File: src/rtl/uart_pkg.sv
// ============================================================================
// Module      : uart_pkg
// Description : Shared types and constants for the configurable UART receiver.
// Revision    : 1.0 - initial release
// ============================================================================
`default_nettype none

package uart_pkg;

    typedef enum logic [2:0] {
        IDLE   = 3'd0,
        START  = 3'd1,
        DATA   = 3'd2,
        PARITY = 3'd3,
        STOP   = 3'd4
    } rx_state_e;

    localparam logic [1:0] PAR_NONE = 2'b00;
    localparam logic [1:0] PAR_EVEN = 2'b01;
    localparam logic [1:0] PAR_ODD  = 2'b10;

    localparam int ERR_PARITY  = 2;
    localparam int ERR_OVERRUN = 1;
    localparam int ERR_FRAME   = 0;

    function automatic logic maj3(input logic a, input logic b, input logic c);
        return (a & b) | (a & c) | (b & c);
    endfunction

endpackage

`default_nettype wire

File: src/rtl/uart_baud_tick.sv
// ============================================================================
// Module      : uart_baud_tick
// Description : Free-running divisor counter; one-cycle tick every div+1 clk.
// Revision    : 1.0 - initial release
// ============================================================================
`default_nettype none

module uart_baud_tick #(
    parameter int DIV_W = 16
) (
    input  logic             clk,
    input  logic             rst_n,
    input  logic             restart,
    input  logic [DIV_W-1:0] div,
    output logic             tick
);

    logic [DIV_W-1:0] cnt_q;
    logic [DIV_W-1:0] cnt_d;

    always_comb begin
        tick = (cnt_q == div);
        if (restart || tick) begin
            cnt_d = '0;
        end else begin
            cnt_d = cnt_q + DIV_W'(1);
        end
    end

    always_ff @(posedge clk) begin
        if (!rst_n) begin
            cnt_q <= '0;
        end else begin
            cnt_q <= cnt_d;
        end
    end

endmodule

`default_nettype wire

File: src/rtl/uart_rx_cfg.sv
// ============================================================================
// Module      : uart_rx_cfg
// Description : Oversampling UART receiver with runtime divisor, parity and
//               stop-bit configuration, valid/ready holding register.
//               Define UART_RX_MAJORITY_EN for 2-of-3 majority sampling.
// Revision    : 1.0 - initial release
// ============================================================================
`default_nettype none

module uart_rx_cfg
    import uart_pkg::*;
#(
    parameter int DATA_W = 8,
    parameter int OVS    = 16,
    parameter int DIV_W  = 16
) (
    input  logic              clk,
    input  logic              rst_n,
    input  logic              din,
    input  logic [DIV_W-1:0]  baud_div,
    input  logic [1:0]        par_mode,
    input  logic              stop2,
    output logic [DATA_W-1:0] rx_data,
    output logic [2:0]        rx_err,
    output logic              rx_valid,
    input  logic              rx_ready,
    output logic              rx_busy
);

    localparam int TW = $clog2(OVS);
    localparam int BW = $clog2(DATA_W);
    localparam logic [TW-1:0] START_PT = TW'(OVS / 2);
    localparam logic [TW-1:0] BIT_PT   = TW'(OVS - 1);
    localparam logic [BW-1:0] LAST_BIT = BW'(DATA_W - 1);

`ifdef UART_RX_MAJORITY_EN
    localparam int HIST_W = 2;
`else
    localparam int HIST_W = 1;
`endif

    rx_state_e         state_q, state_d;
    logic              s1_q, s1_d, rxs_q, rxs_d, rxs_prev_q, rxs_prev_d;
    logic [TW-1:0]     tcnt_q, tcnt_d;
    logic [BW-1:0]     bcnt_q, bcnt_d;
    logic [DATA_W-1:0] shift_q, shift_d;
    logic [HIST_W-1:0] hist_q, hist_d;
    logic              par_err_q, par_err_d, frame_q, frame_d, stop_cnt_q, stop_cnt_d;
    logic [DIV_W-1:0]  div_q, div_d;
    logic [1:0]        par_q, par_d;
    logic              stop2_q, stop2_d;
    logic [DATA_W-1:0] rx_data_q, rx_data_d;
    logic [2:0]        rx_err_q, rx_err_d;
    logic              rx_valid_q, rx_valid_d;

    logic tick, start_det, decide, sample, complete;

    uart_baud_tick #(.DIV_W(DIV_W)) u_tick (
        .clk     (clk),
        .rst_n   (rst_n),
        .restart (start_det),
        .div     (div_q),
        .tick    (tick)
    );

    // The decision lands one tick after the centre so both sampling modes
    // share identical frame timing.
`ifdef UART_RX_MAJORITY_EN
    assign sample = maj3(hist_q[1], hist_q[0], rxs_q);
`else
    assign sample = hist_q[0];
`endif

    assign decide = tick && (state_q != IDLE) &&
                    (tcnt_q == ((state_q == START) ? START_PT : BIT_PT));

    always_comb begin
        s1_d       = din;
        rxs_d      = s1_q;
        rxs_prev_d = rxs_q;
        state_d    = state_q;
        tcnt_d     = tick ? (decide ? '0 : tcnt_q + TW'(1)) : tcnt_q;
        hist_d     = tick ? HIST_W'({hist_q, rxs_q}) : hist_q;
        bcnt_d     = bcnt_q;
        shift_d    = shift_q;
        par_err_d  = par_err_q;
        frame_d    = frame_q;
        stop_cnt_d = stop_cnt_q;
        div_d      = div_q;
        par_d      = par_q;
        stop2_d    = stop2_q;
        start_det  = 1'b0;
        complete   = 1'b0;

        case (state_q)
            IDLE: begin
                tcnt_d = '0;
                if (rxs_prev_q && !rxs_q) begin
                    start_det  = 1'b1;
                    state_d    = START;
                    bcnt_d     = '0;
                    par_err_d  = 1'b0;
                    frame_d    = 1'b0;
                    stop_cnt_d = 1'b0;
                    div_d      = baud_div;
                    par_d      = par_mode;
                    stop2_d    = stop2;
                end
            end
            START: begin
                if (decide) state_d = sample ? IDLE : DATA;
            end
            DATA: begin
                if (decide) begin
                    shift_d = {sample, shift_q[DATA_W-1:1]};
                    if (bcnt_q == LAST_BIT) begin
                        state_d = (par_q == PAR_EVEN || par_q == PAR_ODD) ? PARITY : STOP;
                    end else begin
                        bcnt_d = bcnt_q + BW'(1);
                    end
                end
            end
            PARITY: begin
                if (decide) begin
                    par_err_d = ((^shift_q) ^ sample) != (par_q == PAR_ODD);
                    state_d   = STOP;
                end
            end
            STOP: begin
                if (decide) begin
                    frame_d = frame_q | ~sample;
                    if (stop2_q && !stop_cnt_q) begin
                        stop_cnt_d = 1'b1;
                    end else begin
                        complete = 1'b1;
                        state_d  = IDLE;
                    end
                end
            end
            default: state_d = IDLE;
        endcase
    end

    // Holding register: a full, unaccepted slot drops the new frame and
    // flags overrun against the word already held.
    always_comb begin
        rx_data_d  = rx_data_q;
        rx_err_d   = rx_err_q;
        rx_valid_d = rx_valid_q;
        if (complete) begin
            if (!rx_valid_q || rx_ready) begin
                rx_data_d             = shift_q;
                rx_err_d              = '0;
                rx_err_d[ERR_PARITY]  = par_err_q;
                rx_err_d[ERR_FRAME]   = frame_d;
                rx_valid_d            = 1'b1;
            end else begin
                rx_err_d[ERR_OVERRUN] = 1'b1;
            end
        end else if (rx_valid_q && rx_ready) begin
            rx_valid_d = 1'b0;
        end
    end

    always_ff @(posedge clk) begin
        if (!rst_n) begin
            s1_q       <= 1'b1;
            rxs_q      <= 1'b1;
            rxs_prev_q <= 1'b1;
            state_q    <= IDLE;
            tcnt_q     <= '0;
            hist_q     <= '1;
            bcnt_q     <= '0;
            shift_q    <= '0;
            par_err_q  <= 1'b0;
            frame_q    <= 1'b0;
            stop_cnt_q <= 1'b0;
            div_q      <= '0;
            par_q      <= PAR_NONE;
            stop2_q    <= 1'b0;
            rx_data_q  <= '0;
            rx_err_q   <= '0;
            rx_valid_q <= 1'b0;
        end else begin
            s1_q       <= s1_d;
            rxs_q      <= rxs_d;
            rxs_prev_q <= rxs_prev_d;
            state_q    <= state_d;
            tcnt_q     <= tcnt_d;
            hist_q     <= hist_d;
            bcnt_q     <= bcnt_d;
            shift_q    <= shift_d;
            par_err_q  <= par_err_d;
            frame_q    <= frame_d;
            stop_cnt_q <= stop_cnt_d;
            div_q      <= div_d;
            par_q      <= par_d;
            stop2_q    <= stop2_d;
            rx_data_q  <= rx_data_d;
            rx_err_q   <= rx_err_d;
            rx_valid_q <= rx_valid_d;
        end
    end

    assign rx_data  = rx_data_q;
    assign rx_err   = rx_err_q;
    assign rx_valid = rx_valid_q;
    assign rx_busy  = (state_q != IDLE);

endmodule

`default_nettype wire
File: config.mk
export PLATFORM = asap7
export DESIGN_NAME = uart_rx_cfg
export DESIGN_NICKNAME = d
export VERILOG_FILES = /design/src/rtl/uart_pkg.sv /design/src/rtl/uart_baud_tick.sv /design/src/rtl/uart_rx_cfg.sv
export SDC_FILE = /design/constraint.sdc
export NUM_CORES = 1
export LEC_CHECK = 0
export BUFFER_PORTS_ARGS = -buffer_cell BUFx2_ASAP7_75t_R
export CAP_MARGIN = 20
export CORE_MARGIN = 2.5
export CORE_UTILIZATION = 40
export CORNER = TC
export CTS_CLUSTER_DIAMETER = 15
export DETAILED_ROUTE_END_ITERATION = 6
export SLEW_MARGIN = 20
export SYNTH_ARGS = -nofsm -noshare
export SYNTH_HDL_FRONTEND = slang
export SYNTH_SLANG_ARGS = --single-unit
export TNS_END_PERCENT = 5
File: constraint.sdc
# times in ps, capacitances in fF
create_clock -name clk -period 800 [get_ports clk]
set_clock_uncertainty 10 [all_clocks]
set_input_delay 40 -clock clk [delete_from_list [all_inputs] [get_ports clk]]
set_output_delay 40 -clock clk [all_outputs]
set_load 0.5 [all_outputs]
File: asap7_excerpts/config.mk
# From asap7/config.mk (excerpt)
# The design's config.mk overrides what is set with ?=.
export DONT_USE_CELLS          = *x1p*_ASAP7* *xp*_ASAP7*
export DONT_USE_CELLS          += SDF* ICG*
export PLACE_DENSITY ?= 0.60
export MIN_ROUTING_LAYER       ?= M2
export MIN_CLK_ROUTING_LAYER   ?= M4
export MAX_ROUTING_LAYER       ?= M7
File: asap7_excerpts/tech.lef
# From asap7/lef/asap7_tech_1x_201209.lef (excerpt)
LAYER M1
  TYPE ROUTING ;
  DIRECTION VERTICAL ;
  PITCH 0.036 ;
  WIDTH 0.018 ;
END M1
LAYER M2
  TYPE ROUTING ;
  DIRECTION HORIZONTAL ;
  WIDTH 0.018 ;
  PITCH 0.045 0.036 ;
END M2
LAYER M3
  TYPE ROUTING ;
  DIRECTION VERTICAL ;
  PITCH 0.036 ;
  WIDTH 0.018 ;
END M3
LAYER M4
  TYPE ROUTING ;
  DIRECTION HORIZONTAL ;
  PITCH 0.048 ;
  WIDTH 0.024 ;
END M4
LAYER M5
  TYPE ROUTING ;
  DIRECTION VERTICAL ;
  PITCH 0.048 ;
  WIDTH 0.024 ;
END M5
LAYER M6
  TYPE ROUTING ;
  DIRECTION HORIZONTAL ;
  PITCH 0.064 ;
  WIDTH 0.032 ;
END M6
LAYER M7
  TYPE ROUTING ;
  DIRECTION VERTICAL ;
  PITCH 0.064 ;
  WIDTH 0.032 ;
  TYPE ROUTING ;
  DIRECTION VERTICAL ;
END M7
# From asap7/lef/asap7sc7p5t_28_R_1x_220121a.lef (excerpt)
SITE asap7sc7p5t
  CLASS CORE ;
  SIZE 0.054 BY 0.270 ;
END asap7sc7p5t
File: asap7_excerpts/setRC.tcl
# From asap7/setRC.tcl (excerpt)
# kohm/um and fF/um, for estimates until the routed wires are extracted.
set_layer_rc -layer M2 -resistance 4.62311E-02 -capacitance 1.84542E-01
set_layer_rc -layer M3 -resistance 3.63251E-02 -capacitance 1.53955E-01
set_layer_rc -layer M4 -resistance 2.03083E-02 -capacitance 1.89434E-01
set_layer_rc -layer M5 -resistance 1.93005E-02 -capacitance 1.71593E-01
set_layer_rc -layer M6 -resistance 1.18619E-02 -capacitance 1.76146E-01
set_layer_rc -layer M7 -resistance 1.25311E-02 -capacitance 1.47030E-01
set_wire_rc -signal -resistance 3.23151E-02 -capacitance 1.73323E-01
set_wire_rc -clock -resistance 5.13971E-02 -capacitance 1.44549E-01
File: asap7_excerpts/cells.lib
/* Excerpt of the cell library that the flow read, with its values unchanged. It holds, for a
   selection of cell families, the type with the most total area after synthesis (run 1). It also
   covers part of the worst setup path after synthesis (run 1). Delay tables are given for some arcs
   of that path. Where several tables fit an arc's edges, the slowest sets its delay; tables that
   set no delay on this path are left out. The other tables are samples, cut to their first index
   points. Units and nominal conditions, the same in each file, are given once. Other cells,
   attributes and tables are omitted. */
/* asap7/lib/NLDM/asap7sc7p5t_OA_RVT_TT_nldm_211120.lib.gz */
library (asap7sc7p5t_OA_RVT_TT_nldm_211120) {
  delay_model : table_lookup;
  capacitive_load_unit (1,ff);
  leakage_power_unit : "1pW";
  time_unit : "1ps";
  voltage_unit : "1V";
  input_threshold_pct_fall : 50;
  input_threshold_pct_rise : 50;
  nom_temperature : 25;
  nom_voltage : 0.7;
  output_threshold_pct_fall : 50;
  output_threshold_pct_rise : 50;
  slew_lower_threshold_pct_fall : 10;
  slew_lower_threshold_pct_rise : 10;
  slew_upper_threshold_pct_fall : 90;
  slew_upper_threshold_pct_rise : 90;
  operating_conditions (PVT_0P7V_25C) {
    process : 1;
    temperature : 25;
    voltage : 0.7;
  }
  power_lut_template (power_template_7x7_x1) {
    variable_1 : input_transition_time;
    variable_2 : total_output_net_capacitance;
  }
  cell (OA211x2_ASAP7_75t_R) {
    area : 0.11664;
    leakage_power () {
      value : 158.446;
    }
    pin (Y) {
      direction : output;
      function : "(A1 * B * C) + (A2 * B * C)";
      max_capacitance : 92.16;
      internal_power () {
        related_pin : "C";
        when : "(!A1 * A2 * B)";
        rise_power (power_template_7x7_x1) {
          index_1 ("5, 10");
          index_2 ("1.44, 2.88, 5.76");
          values ( \
            "0.182451, 0.188444, 0.196101", \
            "0.18054, 0.186668, 0.194851" \
          );
        }
      }
    }
    pin (A1) {
      direction : input;
      capacitance : 0.488092;
      rise_capacitance : 0.483123;
      fall_capacitance : 0.488092;
    }
    pin (A2) {
      direction : input;
      capacitance : 0.516908;
      rise_capacitance : 0.516651;
      fall_capacitance : 0.516908;
    }
    pin (B) {
      direction : input;
      capacitance : 0.393812;
      rise_capacitance : 0.393812;
      fall_capacitance : 0.387549;
    }
    pin (C) {
      direction : input;
      capacitance : 0.404454;
      rise_capacitance : 0.404454;
      fall_capacitance : 0.395856;
    }
  }
}
/* asap7/lib/NLDM/asap7sc7p5t_SEQ_RVT_TT_nldm_220123.lib */
library (asap7sc7p5t_SEQ_RVT_TT_nldm_220123) {
  power_lut_template (passive_power_template_7x1) {
    variable_1 : input_transition_time;
  }
  cell (DFFHQNx1_ASAP7_75t_R) {
    area : 0.2916;
    leakage_power () {
      value : 229.737;
    }
    pin (QN) {
      direction : output;
      function : "IQN";
      max_capacitance : 46.08;
    }
    pin (CLK) {
      direction : input;
      capacitance : 0.474736;
      rise_capacitance : 0.474467;
      fall_capacitance : 0.474736;
      internal_power () {
        when : "(!D * !QN)";
        fall_power (passive_power_template_7x1) {
          index_1 ("5, 10");
          values ( \
            "0.573837, 0.570405" \
          );
        }
      }
    }
    pin (D) {
      direction : input;
      capacitance : 0.558822;
      rise_capacitance : 0.558822;
      fall_capacitance : 0.555706;
    }
    ff (IQN,IQNN) {
      clocked_on : "CLK";
      next_state : "!D";
    }
  }
}
/* asap7/lib/NLDM/asap7sc7p5t_SIMPLE_RVT_TT_nldm_211120.lib.gz */
library (asap7sc7p5t_SIMPLE_RVT_TT_nldm_211120) {
  lu_table_template (delay_template_7x7_x1) {
    variable_1 : input_net_transition;
    variable_2 : total_output_net_capacitance;
  }
  cell (AND2x4_ASAP7_75t_R) {
    area : 0.1458;
    pin (Y) {
      direction : output;
      function : "(A * B)";
      max_capacitance : 184.32;
      timing () {
        related_pin : "B";
        timing_sense : positive_unate;
        timing_type : combinational;
        cell_rise (delay_template_7x7_x1) {
          index_1 ("5, 10, 20, 40, 80, 160, 320");
          index_2 ("2.88, 5.76, 11.52, 23.04, 46.08, 92.16, 184.32");
          values ( \
            "18.6756, 22.2682, 28.5449, 40.2857, 63.2685, 109.031, 200.424", \
            "20.1789, 23.7591, 30.0405, 41.7883, 64.7817, 110.548, 201.936", \
            "23.3771, 26.9482, 33.2286, 44.9868, 67.9941, 113.772, 205.17", \
            "28.2726, 31.9331, 38.3142, 50.109, 73.11, 118.879, 210.289", \
            "34.775, 38.4717, 44.768, 56.6828, 79.77, 125.643, 216.998", \
            "43.2358, 47.1337, 53.5716, 65.3114, 88.4222, 134.665, 225.958", \
            "53.4335, 57.8262, 64.5998, 76.3532, 99.2799, 145.099, 236.736" \
          );
        }
      }
    }
    pin (A) {
      direction : input;
      capacitance : 1.02282;
      rise_capacitance : 1.02282;
      fall_capacitance : 1.00014;
    }
    pin (B) {
      direction : input;
      capacitance : 0.986417;
      rise_capacitance : 0.98545;
      fall_capacitance : 0.986417;
    }
  }
  cell (NAND2x1_ASAP7_75t_R) {
    area : 0.08748;
    leakage_power () {
      value : 91.2355;
    }
    pin (Y) {
      direction : output;
      function : "(!A) + (!B)";
      max_capacitance : 46.08;
    }
    pin (A) {
      direction : input;
      capacitance : 0.990183;
      rise_capacitance : 0.990183;
      fall_capacitance : 0.953971;
    }
    pin (B) {
      direction : input;
      capacitance : 0.990331;
      rise_capacitance : 0.988843;
      fall_capacitance : 0.990331;
    }
  }
  cell (OR4x1_ASAP7_75t_R) {
    area : 0.10206;
    pin (Y) {
      direction : output;
      function : "(A) + (B) + (C) + (D)";
      max_capacitance : 46.08;
      timing () {
        related_pin : "A";
        timing_sense : positive_unate;
        timing_type : combinational;
        cell_fall (delay_template_7x7_x1) {
          index_1 ("5, 10, 20, 40, 80, 160, 320");
          index_2 ("0.72, 1.44, 2.88, 5.76, 11.52, 23.04, 46.08");
          values ( \
            "31.7586, 35.8419, 42.4204, 53.4668, 73.1916, 110.874, 185.607", \
            "32.5444, 36.6141, 43.2247, 54.2586, 73.9771, 111.687, 186.401", \
            "34.8746, 38.9533, 45.5377, 56.5837, 76.3293, 114.017, 188.751", \
            "40.6072, 44.657, 51.1899, 62.2446, 81.9758, 119.677, 194.4", \
            "49.3428, 53.5045, 60.4767, 71.8602, 91.7959, 129.553, 204.302", \
            "62.3564, 66.7744, 73.6248, 84.9738, 105.066, 143.264, 217.928", \
            "81.5583, 86.2878, 93.4991, 105.023, 125.225, 163.369, 238.772" \
          );
        }
      }
    }
    pin (A) {
      direction : input;
      capacitance : 0.596175;
      rise_capacitance : 0.596175;
      fall_capacitance : 0.592498;
    }
    pin (B) {
      direction : input;
      capacitance : 0.551855;
      rise_capacitance : 0.541074;
      fall_capacitance : 0.551855;
    }
    pin (C) {
      direction : input;
      capacitance : 0.547777;
      rise_capacitance : 0.537029;
      fall_capacitance : 0.547777;
    }
    pin (D) {
      direction : input;
      capacitance : 0.567232;
      rise_capacitance : 0.554792;
      fall_capacitance : 0.567232;
    }
  }
  cell (XOR2x2_ASAP7_75t_R) {
    area : 0.16038;
    leakage_power () {
      value : 239.295;
    }
    pin (Y) {
      direction : output;
      function : "(A * !B) + (!A * B)";
      max_capacitance : 92.16;
      timing () {
        related_pin : "B";
        timing_sense : negative_unate;
        timing_type : combinational;
        when : "A";
        cell_rise (delay_template_7x7_x1) {
          index_1 ("5, 10, 20, 40, 80, 160, 320");
          index_2 ("1.44, 2.88, 5.76, 11.52, 23.04, 46.08, 92.16");
          values ( \
            "32.5345, 36.3248, 42.84, 54.7157, 77.7193, 123.356, 214.509", \
            "34.2749, 38.0655, 44.5554, 56.4433, 79.4343, 125.095, 216.234", \
            "37.7394, 41.5295, 48.0387, 59.902, 82.9035, 128.555, 219.702", \
            "43.6157, 47.4716, 53.9766, 65.8144, 88.7999, 134.452, 225.6", \
            "52.0016, 55.7896, 62.2897, 74.1808, 97.1982, 142.854, 233.986", \
            "63.9462, 67.7605, 74.2719, 86.1931, 109.219, 154.952, 246.014", \
            "81.2097, 85.0174, 91.5746, 103.507, 126.559, 172.199, 263.328" \
          );
        }
      }
    }
    pin (A) {
      direction : input;
      capacitance : 0.920837;
      rise_capacitance : 0.839147;
      fall_capacitance : 0.920837;
    }
    pin (B) {
      direction : input;
      capacitance : 0.972031;
      rise_capacitance : 0.972031;
      fall_capacitance : 0.964337;
    }
  }
}
# After elaboration in Yosys (flattened, before gate mapping)
# Cells that the tools add are included.
[classes]
addsub = 3
n_mul = 0
div = 0
order_cmp = 0
n_eq_ne = 20
shift = 0
muxes = 34
n_bitwise = 4
reduce_logical = 28
[op_table]
columns = ["op", "count"]
rows = [
  ["two-way mux 3 bit", 12],
  ["inequality test 2 bit, second input constant", 9],
  ["adder 16 x 1 -> 16 bit, second input constant", 1],
  ["equality test 16 bit", 1],
  ["two-way mux 1 bit", 15],
  ["case mux 3 bit (5 select lines)", 1],
  ["AND reduction 2 bit", 4],
  ["AND reduction 4 bit", 2],
  ["nonzero test 2 bit", 4],
  ["parity 8 bit", 1],
  ["AND reduction 7 bit", 1],
  ["equality test 3 x 2 -> 1 bit, second input constant", 2],
  ["equality test 3 bit, second input constant", 2],
  ["case mux 1 bit (2 select lines)", 3],
  ["case mux 3 bit (2 select lines)", 1],
  ["logical AND 1 bit", 5],
  ["adder 4 x 1 -> 4 bit, second input constant", 1],
  ["equality test 4 bit", 1],
  ["two-way mux 4 bit", 1],
  ["OR reduction 2 bit", 2],
  ["adder 3 x 1 -> 3 bit, second input constant", 1],
  ["equality test 3 x 1 -> 1 bit, second input constant", 1],
  ["logical NOT 1 bit", 3],
  ["logical NOT 3 bit", 1],
  ["other kinds (11)", 14],
]
[totals]
register_bits = 72
latch_bits = 0
mem_bits_rw = 0
romBits = 0
in_bits = 23
output_inout_bits = 13
word_cells = 108
memories = 0

# Depth between registers and ports, before layout
# Gate-level depths: netlist (run 1).
[depth]
word_depth = 8
depth_mapped = 9
mapped_depth_nobuf = 6

# Cells and area by module
# A second synthesis (run 1) with hierarchy kept.
[unflattened]
hier_cells = 384
area_unflattened_um2 = 51.307
[by_module_without_submodules]
columns = ["mod", "n_inst", "cells_per_inst", "area_each_um2", "seq_area_each_um2"]
rows = [
  ["uart_rx_cfg", 1, 299, 38.856, 16.330],
  ["uart_baud_tick", 1, 85, 12.451, 4.666],
]

# Least setup slack after synthesis (run 1)
# OpenSTA, ideal clock, no wires.
[synth_path]
path_type = "register to register"
from = "reg u_tick.cnt_q[0]"
to = "reg u_tick.cnt_q[15]"
setup_ps = 15.0
t_arrival_ps = 317.0
required_ps = 775.0
setup_slack_ps = 458.0
path_stages_with_launch = 7
path_buffers = 0
period_less_slack_ps = 342.0
cell_sequence = "DFFHQNx1 -> OR4x1 -> OR5x1 -> OR3x1 -> OR3x1 -> XOR2x2 -> AND2x4"
[synth_between]
elab_chain_cells = 3
word_cells_on_any_way = 4
classes_between = "add/sub: 1; eq/ne: 1; reduce/logical: 2"
[synth_rtl]
columns = ["item", "line_no", "source"]
rows = [
  ["start: declaration", "uart_baud_tick.sv:18", "logic [DIV_W-1:0] cnt_q;"],
  ["start signal: assignment", "uart_baud_tick.sv:34", "cnt_q <= cnt_d;"],
  ["parallel branches: the longest is 3 deep, another holds adder 16 x 1 -> 16 bit", "--", ""],
]
# Several ways; the timed one is not identified.
# A chain may end at the register's enable or synchronous reset.

# Final worst setup path (run 1)
[layout_path]
from = "reg u_tick.cnt_q[0]"
to = "reg rx_err_q[0], in the netlist rx_err[0]"
[layout_between]
elab_chain_cells = 6
word_cells_on_any_way = 8
classes_between = "eq/ne: 1; mux: 4; reduce/logical: 3"
[layout_rtl]
columns = ["item", "line_no", "source"]
rows = [
  ["equality test 16 bit *", "uart_baud_tick.sv:22", "tick = (cnt_q == div);"],
  ["logical AND 1 bit * (2 in a row)", "uart_rx_cfg.sv:74", "assign decide = tick && (state_q != IDLE) &&"],
  ["two-way mux 1 bit", "uart_rx_cfg.sv:130", "if (decide) begin"],
  ["two-way mux 1 bit", "uart_rx_cfg.sv:95", "case (state_q)"],
  ["AND reduction 2 bit (no source line)", "--", ""],
  ["end signal: assignment", "uart_rx_cfg.sv:200", "rx_err_q <= rx_err_d;"],
  ["end: declaration", "uart_rx_cfg.sv:53", "logic [2:0] rx_err_q, rx_err_d;"],
]
# Mark *: on every way between the ends. The rest lies on a longest branch, timed or not.

# Cells and area after synthesis (run 1), for the excerpt's cell types
[synth_cell_usage]
columns = ["cell", "count", "area_um2"]
rows = [
  ["DFFHQNx1", 72, 20.995],
  ["OA211x2", 40, 4.666],
  ["NAND2x1", 47, 4.112],
  ["XOR2x2", 20, 3.208],
  ["OR4x1", 8, 0.816],
  ["AND2x4", 1, 0.146],
  ["other types (21)", 180, 15.674],
  ["total", 368, 49.616],
]

# Worst setup path after synthesis (run 1), arc by arc
# OpenSTA, ideal clock, no wires.
[synth_path_start]
path_type = "register to register"
launch_clk_at_ps = 0.0
[synth_arcs]
columns = ["cell", "pins", "edge_in_out", "input_slew_ps", "fanout", "load_fF", "arc_delay_ps"]
rows = [
  ["DFFHQNx1", "CLK to QN", "rise to fall", 0.0, 6, 4.71, 65.1],
  ["OR4x1", "A to Y", "fall to fall", 46.5, 7, 4.13, 57.5],
  ["OR5x1", "D to Y", "fall to fall", 37.1, 4, 3.01, 63.2],
  ["OR3x1", "C to Y", "fall to fall", 32.5, 4, 2.60, 41.9],
  ["OR3x1", "C to Y", "fall to fall", 24.8, 2, 1.51, 35.9],
  ["XOR2x2", "B to Y", "fall to rise", 17.7, 1, 0.99, 35.8],
  ["AND2x4", "B to Y", "rise to rise", 10.9, 1, 0.56, 17.6],
]
[synth_path_end]
t_arrival_ps = 317.0
required_ps = 775.0
setup_slack_ps = 458.0

==> run_results.csv, run 1 <==
group,metric,value,unit
logic_synthesis,synth_common_cells,"DFFHQNx1 (72), NAND2x1 (47), OA211x2 (40)",
finish,areaGrowthSynthToFinish,14.0,%
setup_path,worst_ep_arrival_time,421,ps
detailed_routing,drt_iter0_markers,117,
logic_synthesis,synth_top_area_share,42.3,%
outcome,status,"finished clean",
finish,fin_cells,504,
cts,clock_path_buffers,2,
global_route,grt_pass1_wl,1460,µm
detailed_routing,vias,3197,
floorplan,die_h,16.1,µm
timing,fin_crit,371,ps
cts,cts_setup_buffers,0,
global_route,overflow,0,
floorplan,fp.dieArea,260,µm²
setup_path,worst-path-max-fanout,20,
cts,cts_root_buffer,"BUFx4",
setup_path,cp-end-kind,"flip-flop",
timing,fin_hold_ws,12.9,ps
logic_synthesis,synthArstFlopShare,0,%
global_route,grt.total_usage,4.30,%
setup_path,cp-start-kind,"flip-flop",
setup_path,r2r_setup_slack,429,ps
timing,min_period_over_period,46.4,%
cts,cts.sinks,72,
logic_synthesis,synth_area,49.6,µm²
logic_synthesis,synthesis.instances,368,
floorplan,initial_core_util,41.5,%
detailed_routing,drtAntennaViolNets,0,
global_route,grt_pass1_vias,3149,
floorplan,num_rows,40,
timing,rsz0062_at_grt,"no",
finish,multiInputGateArea,25.6,µm²
pwr,leakage,52.9,nW
logic_synthesis,synth_most_common_cell,"DFFHQNx1",
logic_synthesis,synth.area.top_cells,"DFFHQNx1 (42%), OA211x2 (9.4%), NAND2x1 (8.3%)",
detailed_routing,dr.pass1.iters,4,
setup_path,critPathRequiredTime,850,ps
cts,htreeDepth,3,
finish,nFillCells,610,
logic_synthesis,ys_warn_count,1,
floorplan,io_pins,36,
finish,fin_nets,442,
setup_path,crit_type,"flip-flop to flip-flop",
timing,setup_violations,0,
timing,slew_headroom,46.7,%
placement,dp.final_hpwl,652,µm
timing,final_max_slew_viol_count,0,
cts,cts_made_buffers,9,
detailed_routing,post_drt_wl_per_cell,1.77,µm
placement,io_buffer_count,35,
timing,worst_slew_pin_slew,171,ps
cts,clk_pin_slew,24,ps
logic_synthesis,ys.flop_type,"DFFHQNx1",
placement,place_congestion,0.559,
detailed_routing,wirelength,894,µm
logic_synthesis,synth-seq-area-share,42.3,%
detailed_routing,avgViaCountPerCell,6.34,
global_route,grt_max_degree,54,
finish,diodes,0,
cts,cts_tree,"built",
timing,tns,0,ps
flow_run,maxCapViolCount,0,
timing,hold_viol_final,0,
detailed_routing,drc,0,
timing,max_freq,2690,MHz
floorplan,die_x,16.1,µm
finish,seq_area,21.0,µm²
logic_synthesis,avgSynthCellArea,0.135,µm²
placement,placed_cells,466,
logic_synthesis,syn_nets,391,
finish,drive_gt1_share,42.7,%
logic_synthesis,ys_ff_latch,72,
hold_path,hold_path.class,"primary input to flip-flop",
pwr,powerDensity,4770,nW/µm²
logic_synthesis,yosys.area.top_type,"DFFHQNx1",
logic_synthesis,yosysUniqueCellTypes,27,
pwr,peakVddDrop,1.88,mV
cts,clkLatencyLatePin,63,ps
floorplan,fp.coreArea,120,µm²
## through the flow
| step | util (%) | worst slack [ps] | total power, mW | instance area (µm²) |
|---|---|---|---|---|
| 2_1_floorplan | - | 458 | 0.190 | 49.6 |
| 3_3_place_gp | 44.5 | 435 | 0.198 | 53.2 |
| 3_5_place_dp | 44.5 | 433 | 0.198 | 53.2 |
| 4_1_cts | 47.3 | 426 | 0.272 | 56.5 |
| 5_1_grt | 47.3 | 416 | 0.280 | 56.6 |
| 6_report | 47.3 | 429 | 0.270 | 56.6 |
## timing repair
action,in CTS,in global routing
hold endpoints to repair,21,1
hold buffers,21,1
resized for setup,0,0
## layout by cell type (no fill, tap or decap), types with 9 or more instances in the layout
cell	instances
BUFx2	58
INVx1	37
OR3x1	11
XOR2x2	20
OR2x2	15
NOR2x1	10
AO21x1	9
BUFx4	9
AND2x2	9
OA211x2	40
XNOR2x2	11
DFFHQNx1	72
NAND2x1	47
AND3x1	30
OA21x2	10
## path summary, 6_finish.rpt
kind,from,endpoint,depth (start not counted)
max,u_tick.cnt_q[0]$_SDFF_PP0_,rx_err[0]$_SDFFE_PN0P_,6
min,baud_div[12],div_q[12]$_SDFFE_PN0P_,3
max reg2reg,u_tick.cnt_q[0]$_SDFF_PP0_,rx_err[0]$_SDFFE_PN0P_,6
min reg2reg,rxs_d$_SDFF_PN1_,rxs_prev_d$_SDFF_PN1_,1
## metal layers
metal | global-route usage (%) | wire length (µm) | up-vias
M2 | 9.40 | 384 | 1702
M3 | 7.65 | 393 | 114
M6 | 0 | 0 | 0
M1 | - | - | 1348
M7 | 0 | 0 | -
M4 | 2.01 | 72 | 33
M5 | 2.14 | 43 | 0
## kinds of logic after synthesis
| group | after synthesis | synth area share [%] |
|---|---|---|
| flops | 72 | 42.3 |
| buf+inv | 55 | 6.05 |
| xor+xnor | 31 | 10.0 |
| simple gates | 142 | 26.0 |
| compound gates | 68 | 15.6 |
## report_power, final
part           switching (mW)  total (mW)  internal, mW  leakage [nW]
Combinational          0.0355      0.0700        0.0344          34.9
Sequential            0.00873       0.126         0.117          15.8
Clock                  0.0380      0.0740        0.0360          2.20
## flip-flops by register name, summed over array words and instances, names as in the netlist, 2 cells and up
register      cells
shift_q           8
tcnt_q            4
div_q            16
u_tick.cnt_q     16
bcnt_q            3
rx_err            3
rx_data           8
par_q             2
state_q           3
## critical path, cell delays in order (launching register included)
cell,delay (ps)
DFFHQNx1,75
XOR2x2,38
OR4x1,41
OR2x2,30
OR4x1,97
AND2x2,49
OA21x2,24
## layout make-up
| cell class | instances | area share, % |
|---|---|---|
| clock buffers | 13 | 2.68 |
| clock inverters | 3 | 0.464 |
| inverters | 37 | 2.86 |
| multi-input cells | 241 | 45.3 |
| flip-flops and latches | 72 | 37.1 |
| well taps | 80 | 4.12 |
| repair buffers | 58 | 7.50 |
(Power assumes the default switching activity.)
==> run 2: changes to the inputs <==
--- a/config.mk
+++ b/config.mk
@@ -5,6 +5,7 @@
 export SDC_FILE = /design/constraint.sdc
 export NUM_CORES = 1
 export LEC_CHECK = 0
+export ABC_AREA = 1
 export BUFFER_PORTS_ARGS = -buffer_cell BUFx2_ASAP7_75t_R
 export CAP_MARGIN = 20
 export CORE_MARGIN = 2.5
==> constraint.sdc (replaced) <==
# times in ps, capacitances in fF
create_clock -name clk -period 378 [get_ports clk]
set_clock_uncertainty 10 [all_clocks]
set_input_delay 18.9 -clock clk [delete_from_list [all_inputs] [get_ports clk]]
set_output_delay 18.9 -clock clk [all_outputs]
set_load 0.5 [all_outputs]
==> run 2 against run 1 <==
  * Combinational power up 73%
  * Global-route usage down 0.20 points
  * Die area up 12%
  * Non-clock buffer count up 28
  * Wire length up 7.0%
  * Power up 100%
  * Core utilization up 0.20 points
  * Fmax up 12%
  * Sequential share of layout area down 6.2 points
  * First-iteration DRC count down 44%
==> run_results.csv, run 2 <==
group,metric,value,unit
finish,multiInputGateArea,33.1,µm²
pwr,leakage,60.5,nW
hold_path,hold_path.class,"primary input to flip-flop",
finish,fin_nets,558,
setup_path,cp-end-kind,"flip-flop",
cts,cts_root_buffer,"BUFx4",
logic_synthesis,synth.area.top_cells,"DFFHQNx1 (36%), NAND2x1 (11%), XOR2x2 (7.4%)",
cts,cts_made_buffers,9,
logic_synthesis,synth_most_common_cell,"NAND2x1",
finish,seq_area,21.0,µm²
finish,nFillCells,753,
timing,slew_headroom,53.7,%
logic_synthesis,synthesis.instances,452,
timing,worst_slew_pin_slew,148,ps
finish,top_regs,"div_q (16), u_tick.cnt_q (16)",
pwr,powerDensity,7990,nW/µm²
outcome,status,"finished clean",
logic_synthesis,synthArstFlopShare,0,%
floorplan,die_x,17.1,µm
detailed_routing,vias,3595,
setup_path,cp_top_family,"simple AND/OR/NAND/NOR gates",
logic_synthesis,synth_top_area_share,35.8,%
cts,htreeDepth,3,
finish,layout_commonest_cell,"BUFx2",
logic_synthesis,avgSynthCellArea,0.130,µm²
placement,dp.final_hpwl,745,µm
global_route,grt_max_degree,35,
pwr,combPwrFrac,22.2,%
timing,max_freq,3010,MHz
global_route,grt_pass1_wl,1590,µm
setup_path,worst_ep_arrival_time,380,ps
timing,fin_hold_ws,8.03,ps
finish,final_cell_mix,"BUFx2 (81), NAND2x1 (73), DFFHQNx1 (72)",
pwr,p_int,0.387,mW
cts,clock_path_buffers,2,
logic_synthesis,synth-seq-area-share,35.8,%
pwr,switchingPower,0.157,mW
global_route,grt-busiest-layer,"M2",
finish,drive_gt1_share,35.2,%
floorplan,fp.coreArea,143,µm²
global_route,use_m3,8.19,%
floorplan,fp.dieArea,293,µm²
logic_synthesis,ys_ff_latch,72,
cts,cts-resized-gates,0,
placement,io_buffer_count,35,
setup_path,critPathRequiredTime,425,ps
logic_synthesis,synth_common_cells,"NAND2x1 (73), DFFHQNx1 (72), INVx1 (63)",
timing,fin_crit,332,ps
timing,setup_violations,0,
cts,cts_tree,"built",
logic_synthesis,synth_area,58.7,µm²
setup_path,path_cells,"XOR2x2 > NOR2x1 > NAND2x1 > NOR2x1 > NAND3x1 > NOR3x1 > NAND2x1 > AOI21x1",
finish,final_util,47.5,%
cts,cts_setup_buffers,0,
logic_synthesis,syn_nets,475,
setup_path,crit_buf_inv,0,
detailed_routing,avgViaCountPerCell,5.72,
cts,clkLatencyLatePin,64,ps
setup_path,cpMaxStageDelayCell,"DFFHQNx1",
setup_path,cp-start-kind,"flip-flop",
floorplan,io_pins,36,
cts,cts.sinks,72,
pwr,peakVddDrop,3.08,mV
detailed_routing,dr.pass1.iters,3,
detailed_routing,wirelength,957,µm
floorplan,die_h,17.1,µm
finish,areaGrowthSynthToFinish,15.8,%
timing,min_period_over_period,87.9,%
setup_path,worst-path-max-fanout,11,
timing,hold_viol_final,0,
detailed_routing,drc,0,
placement,place_congestion,0.524,
global_route,grt_pass1_vias,3514,
flow_run,maxCapViolCount,0,
logic_synthesis,yosysUniqueCellTypes,32,
pwr,clkPwrFrac,32.0,%
detailed_routing,post_drt_wl_per_cell,1.52,µm
detailed_routing,drtAntennaViolNets,0,
cts,clk_pin_slew,24,ps
pwr,seq_power_share,45.8,%
timing,tns,0,ps
detailed_routing,drt_iter0_markers,66,
timing,final_max_slew_viol_count,0,
timing,rsz0062_at_grt,"no",
setup_path,crit_type,"flip-flop to flip-flop",
finish,diodes,0,
floorplan,num_rows,44,
global_route,grt_use_m4,2.15,%
global_route,overflow,0,
logic_synthesis,ys_warn_count,1,
pwr,p_sw_share,28.8,%
logic_synthesis,ys.flop_type,"DFFHQNx1",
cts,hold_buffers,46,
logic_synthesis,yosys.area.top_type,"DFFHQNx1",
global_route,m2_usage,8.31,%
global_route,grt.total_usage,4.11,%
setup_path,slowest_delay,79,ps
floorplan,initial_core_util,41.0,%
==> run 2: changes by cell type after synthesis, sizes merged, moves of 11 or more <==
cell	before	now
INV	37	67
NAND2	47	76
AOI21	2	30
NOR2	10	37
OA211	40	18
OAI21	3	20
NAND3	0	13
OR2	15	2
AND3	30	19
==> run 2: cells by family (layout without fill, tap and decap cells) <==
logic type / after synthesis / count (layout) / share of synthesized area [%]
AO/OA/AOI/OAI: 87 / 87 / 16.6
XOR/XNOR: 44 / 44 / 12.2
buffers and inverters: 81 / 169 / 7.87
flip-flops: 72 / 72 / 35.8
AND/OR/NAND/NOR: 168 / 168 / 27.6
==> run 2: metrics by stage <==
step / power (mW) / setup slack, ps / instances / instance area [µm²]
2_1_floorplan: 0.358 / 79.6 / 452 / 58.7
3_3_place_gp: 0.372 / 44.7 / 566 / 62.6
3_5_place_dp: 0.372 / 42.9 / 566 / 62.6
4_1_cts: 0.549 / 40.2 / 628 / 68.0
5_1_grt: 0.562 / 26.8 / 628 / 68.0
6_report: 0.544 / 45.6 / 628 / 68.0
==> run 2: final cells by class <==
cell class,count,area share [%]
well taps,88,3.77
clock inverters,3,0.322
flip-flops and latches,72,30.9
clock buffers,13,2.64
multi-input cells,299,48.6
repair buffers,86,9.33
inverters,67,4.42
==> run 2: power groups by stage <==
stage / combinational, mW / sequential (mW) / clock (mW)
final: 0.121 / 0.249 / 0.174
after global routing: 0.127 / 0.250 / 0.185
after CTS: 0.122 / 0.249 / 0.178
after detailed placement: 0.114 / 0.259 / 0
after global placement: 0.114 / 0.258 / 0
after floorplan: 0.101 / 0.257 / 0
==> run 2: worst register-to-register path, delay by kind of cell (launching register included) <==
family          cells  stage delay, ps
compound gates      1              14
xor+xnor            1              47
flops               1              79
simple gates        6             177
==> run 2: per-layer routing <==
layer / vias up / wire [µm]
M1: 1582 / -
M2: 1880 / 392
M3: 105 / 465
M4: 26 / 70
M5: 2 / 27
M6: 0 / 0
M7: - / 0
==> run 2: worst paths after layout <==
path | from | cells past startpoint | slack, ps | end
setup / recovery | u_tick.cnt_q[12]$_SDFF_PP0_ | 8 | 46 | rx_data[7]$_SDFFE_PN0P_
setup reg to reg | u_tick.cnt_q[12]$_SDFF_PP0_ | 8 | 46 | rx_data[7]$_SDFFE_PN0P_
hold reg to reg | rxs_d$_SDFF_PN1_ | 1 | 36 | rxs_prev_d$_SDFF_PN1_
hold / removal | baud_div[2] | 4 | 8 | div_q[2]$_SDFFE_PN0P_
==> run 3: changes to the inputs <==
--- a/config.mk
+++ b/config.mk
@@ -8,6 +8,7 @@
 export ABC_AREA = 1
 export BUFFER_PORTS_ARGS = -buffer_cell BUFx2_ASAP7_75t_R
 export CAP_MARGIN = 20
+export CORE_ASPECT_RATIO = 0.5
 export CORE_MARGIN = 2.5
 export CORE_UTILIZATION = 40
 export CORNER = TC
==> run 3 against run 2 <==
  * Sequential power is essentially flat
  * Critical endpoint is now u_tick.cnt_q[12]$_SDFF_PP0_
  * Power grew 0.87%
  * Worst hold slack lost 0.91 ps
  * Largest power group unchanged
  * Global-route usage is essentially flat
==> run_results.csv, run 3 (synthesis gave the netlist of run 2 again) <==
group,metric,value,unit
outcome,status,"finished clean",
detailed_routing,route.m4.wl,61,µm
hold_path,hold_path.class,"primary input to flip-flop",
placement,io_buffer_count,35,
setup_path,cpMaxStageDelayCell,"DFFHQNx1",
cts,cts_setup_buffers,0,
floorplan,fp.coreArea,138,µm²
detailed_routing,drt_iter0_markers,76,
finish,areaGrowthSynthToFinish,14.8,%
cts,clock_path_buffers,2,
setup_path,worst_ep_arrival_time,368,ps
timing,min_period_over_period,86.6,%
setup_path,crit_buf_inv,1,
detailed_routing,wirelength,965,µm
floorplan,die_h,13.6,µm
timing,worst_slack,50.7,ps
timing,worst_slew_pin_slew,115,ps
floorplan,io_pins,36,
setup_path,cp-start-kind,"flip-flop",
global_route,grt_pass1_vias,3426,
floorplan,die_x,22.1,µm
detailed_routing,m3WireLength,406,µm
detailed_routing,avgViaCountPerCell,5.95,
timing,fin_crit,327,ps
finish,final_cell_mix,"BUFx2 (81), NAND2x1 (73), DFFHQNx1 (72)",
floorplan,initial_core_util,42.5,%
detailed_routing,drtAntennaViolNets,0,
finish,multiInputGateArea,33.1,µm²
placement,placed_cells,540,
setup_path,critPathRequiredTime,418,ps
detailed_routing,vias,3584,
setup_path,cp.depth,9,
cts,cts_tree,"built",
finish,fin_nets,560,
setup_path,crit_top_cell,"NOR2x1",
setup_path,slowest_delay,75,ps
cts,cts-resized-gates,0,
finish,layout_commonest_cell,"BUFx2",
floorplan,num_rows,30,
finish,drive_gt1_share,35.4,%
flow_run,maxCapViolCount,0,
finish,diodes,0,
finish,seq_area,21.0,µm²
cts,cts_made_buffers,9,
cts,cts.sinks,72,
detailed_routing,m2_length,467,µm
timing,rsz0062_at_grt,"no",
placement,dp.final_hpwl,734,µm
setup_path,path_cells,"XNOR2x2 > NAND2x1 > NOR2x1 > NAND2x2 > NOR2x1 > NOR2x2 > INVx2 > AO21x1 > AOI21x1",
setup_path,crit_type,"flip-flop to flip-flop",
finish,top_regs,"div_q (16), u_tick.cnt_q (16)",
setup_path,worst-path-max-fanout,13,
finish,final_util,48.8,%
timing,tns,0,ps
cts,cts_root_buffer,"BUFx4",
setup_path,reg2reg_depth,9,
finish,fin_cells,602,
finish,nFillCells,706,
detailed_routing,dr.pass1.iters,2,
pwr,peakVddDrop,2.06,mV
global_route,grt_max_degree,35,
detailed_routing,drc,0,
cts,clk_pin_slew,25,ps
setup_path,cp-end-kind,"flip-flop",
floorplan,fp.dieArea,300,µm²
timing,final_max_slew_viol_count,0,
pwr,p_total,0.548,mW
detailed_routing,post_drt_wl_per_cell,1.60,µm
timing,max_freq,3060,MHz
hold_path,hold_depth,4,
pwr,leakage,61.0,nW
cts,clkLatencyLatePin,64,ps
placement,post-place-ws,48.4,ps
global_route,overflow,0,
global_route,grt_pass1_wl,1610,µm
pwr,powerDensity,8140,nW/µm²
cts,htreeDepth,3,
timing,setup_violations,0,
global_route,grt.total_usage,4.15,%
cts,hold_buffers,46,
setup_path,cp_top_family,"simple AND/OR/NAND/NOR gates",
timing,slew_headroom,64.1,%
placement,place_congestion,0.528,
timing,hold_viol_final,0,
## run 3: cell types whose count changed in the layout (fill, tap and decap cells not counted), sizes merged
cell	change
BUF	+1
INV	+1
## run 3: path summary, 6_finish.rpt
kind                                                 start                     endpoint  slack (ps)
worst min-delay path                          baud_div[11]       div_q[11]$_SDFFE_PN0P_           7
worst max register to register  u_tick.cnt_q[7]$_SDFF_PP0_  u_tick.cnt_q[12]$_SDFF_PP0_          51
worst min register to register            rxs_d$_SDFF_PN1_        rxs_prev_d$_SDFF_PN1_          32
worst max-delay path            u_tick.cnt_q[7]$_SDFF_PP0_  u_tick.cnt_q[12]$_SDFF_PP0_          51
## run 3: final cells by class
| class | count | area share, % |
|---|---|---|
| inverters | 67 | 4.46 |
| multi-input cells | 299 | 49.1 |
| well taps | 60 | 2.60 |
| clock buffers | 12 | 2.49 |
| flip-flops and latches | 72 | 31.1 |
| repair buffers | 88 | 9.67 |
| clock inverters | 4 | 0.562 |
## run 3: metal layers
layer / up-vias / share of wire, % / global-route usage, %
M2: 1863 / 48 / 10.2
M6: 0 / 0 / 0
M5: 0 / 3.0 / 1.23
M1: 1590 / - / -
M4: 24 / 6.3 / 1.76
M3: 107 / 42 / 7.10
M7: - / 0 / 0
## run 3: power breakdown
| group | internal, mW | total, mW | switching, mW |
|---|---|---|---|
| registers | 0.238 | 0.249 | 0.0111 |
| clock network | 0.0908 | 0.179 | 0.0880 |
| logic | 0.0564 | 0.121 | 0.0644 |
## run 3: metrics by stage
step           area, µm²  hold slack, ps
2_1_floorplan       58.7            19.6
3_3_place_gp        62.0            35.8
3_5_place_dp        62.0            36.1
4_1_cts             67.4            4.52
5_1_grt             67.4            2.99
6_report            67.4            7.12
## run 3: tightest hold or removal path, stage by stage
cell and delay (ps):
BUFx2 15, BUFx2 17, BUFx2 17, OA211x2 29
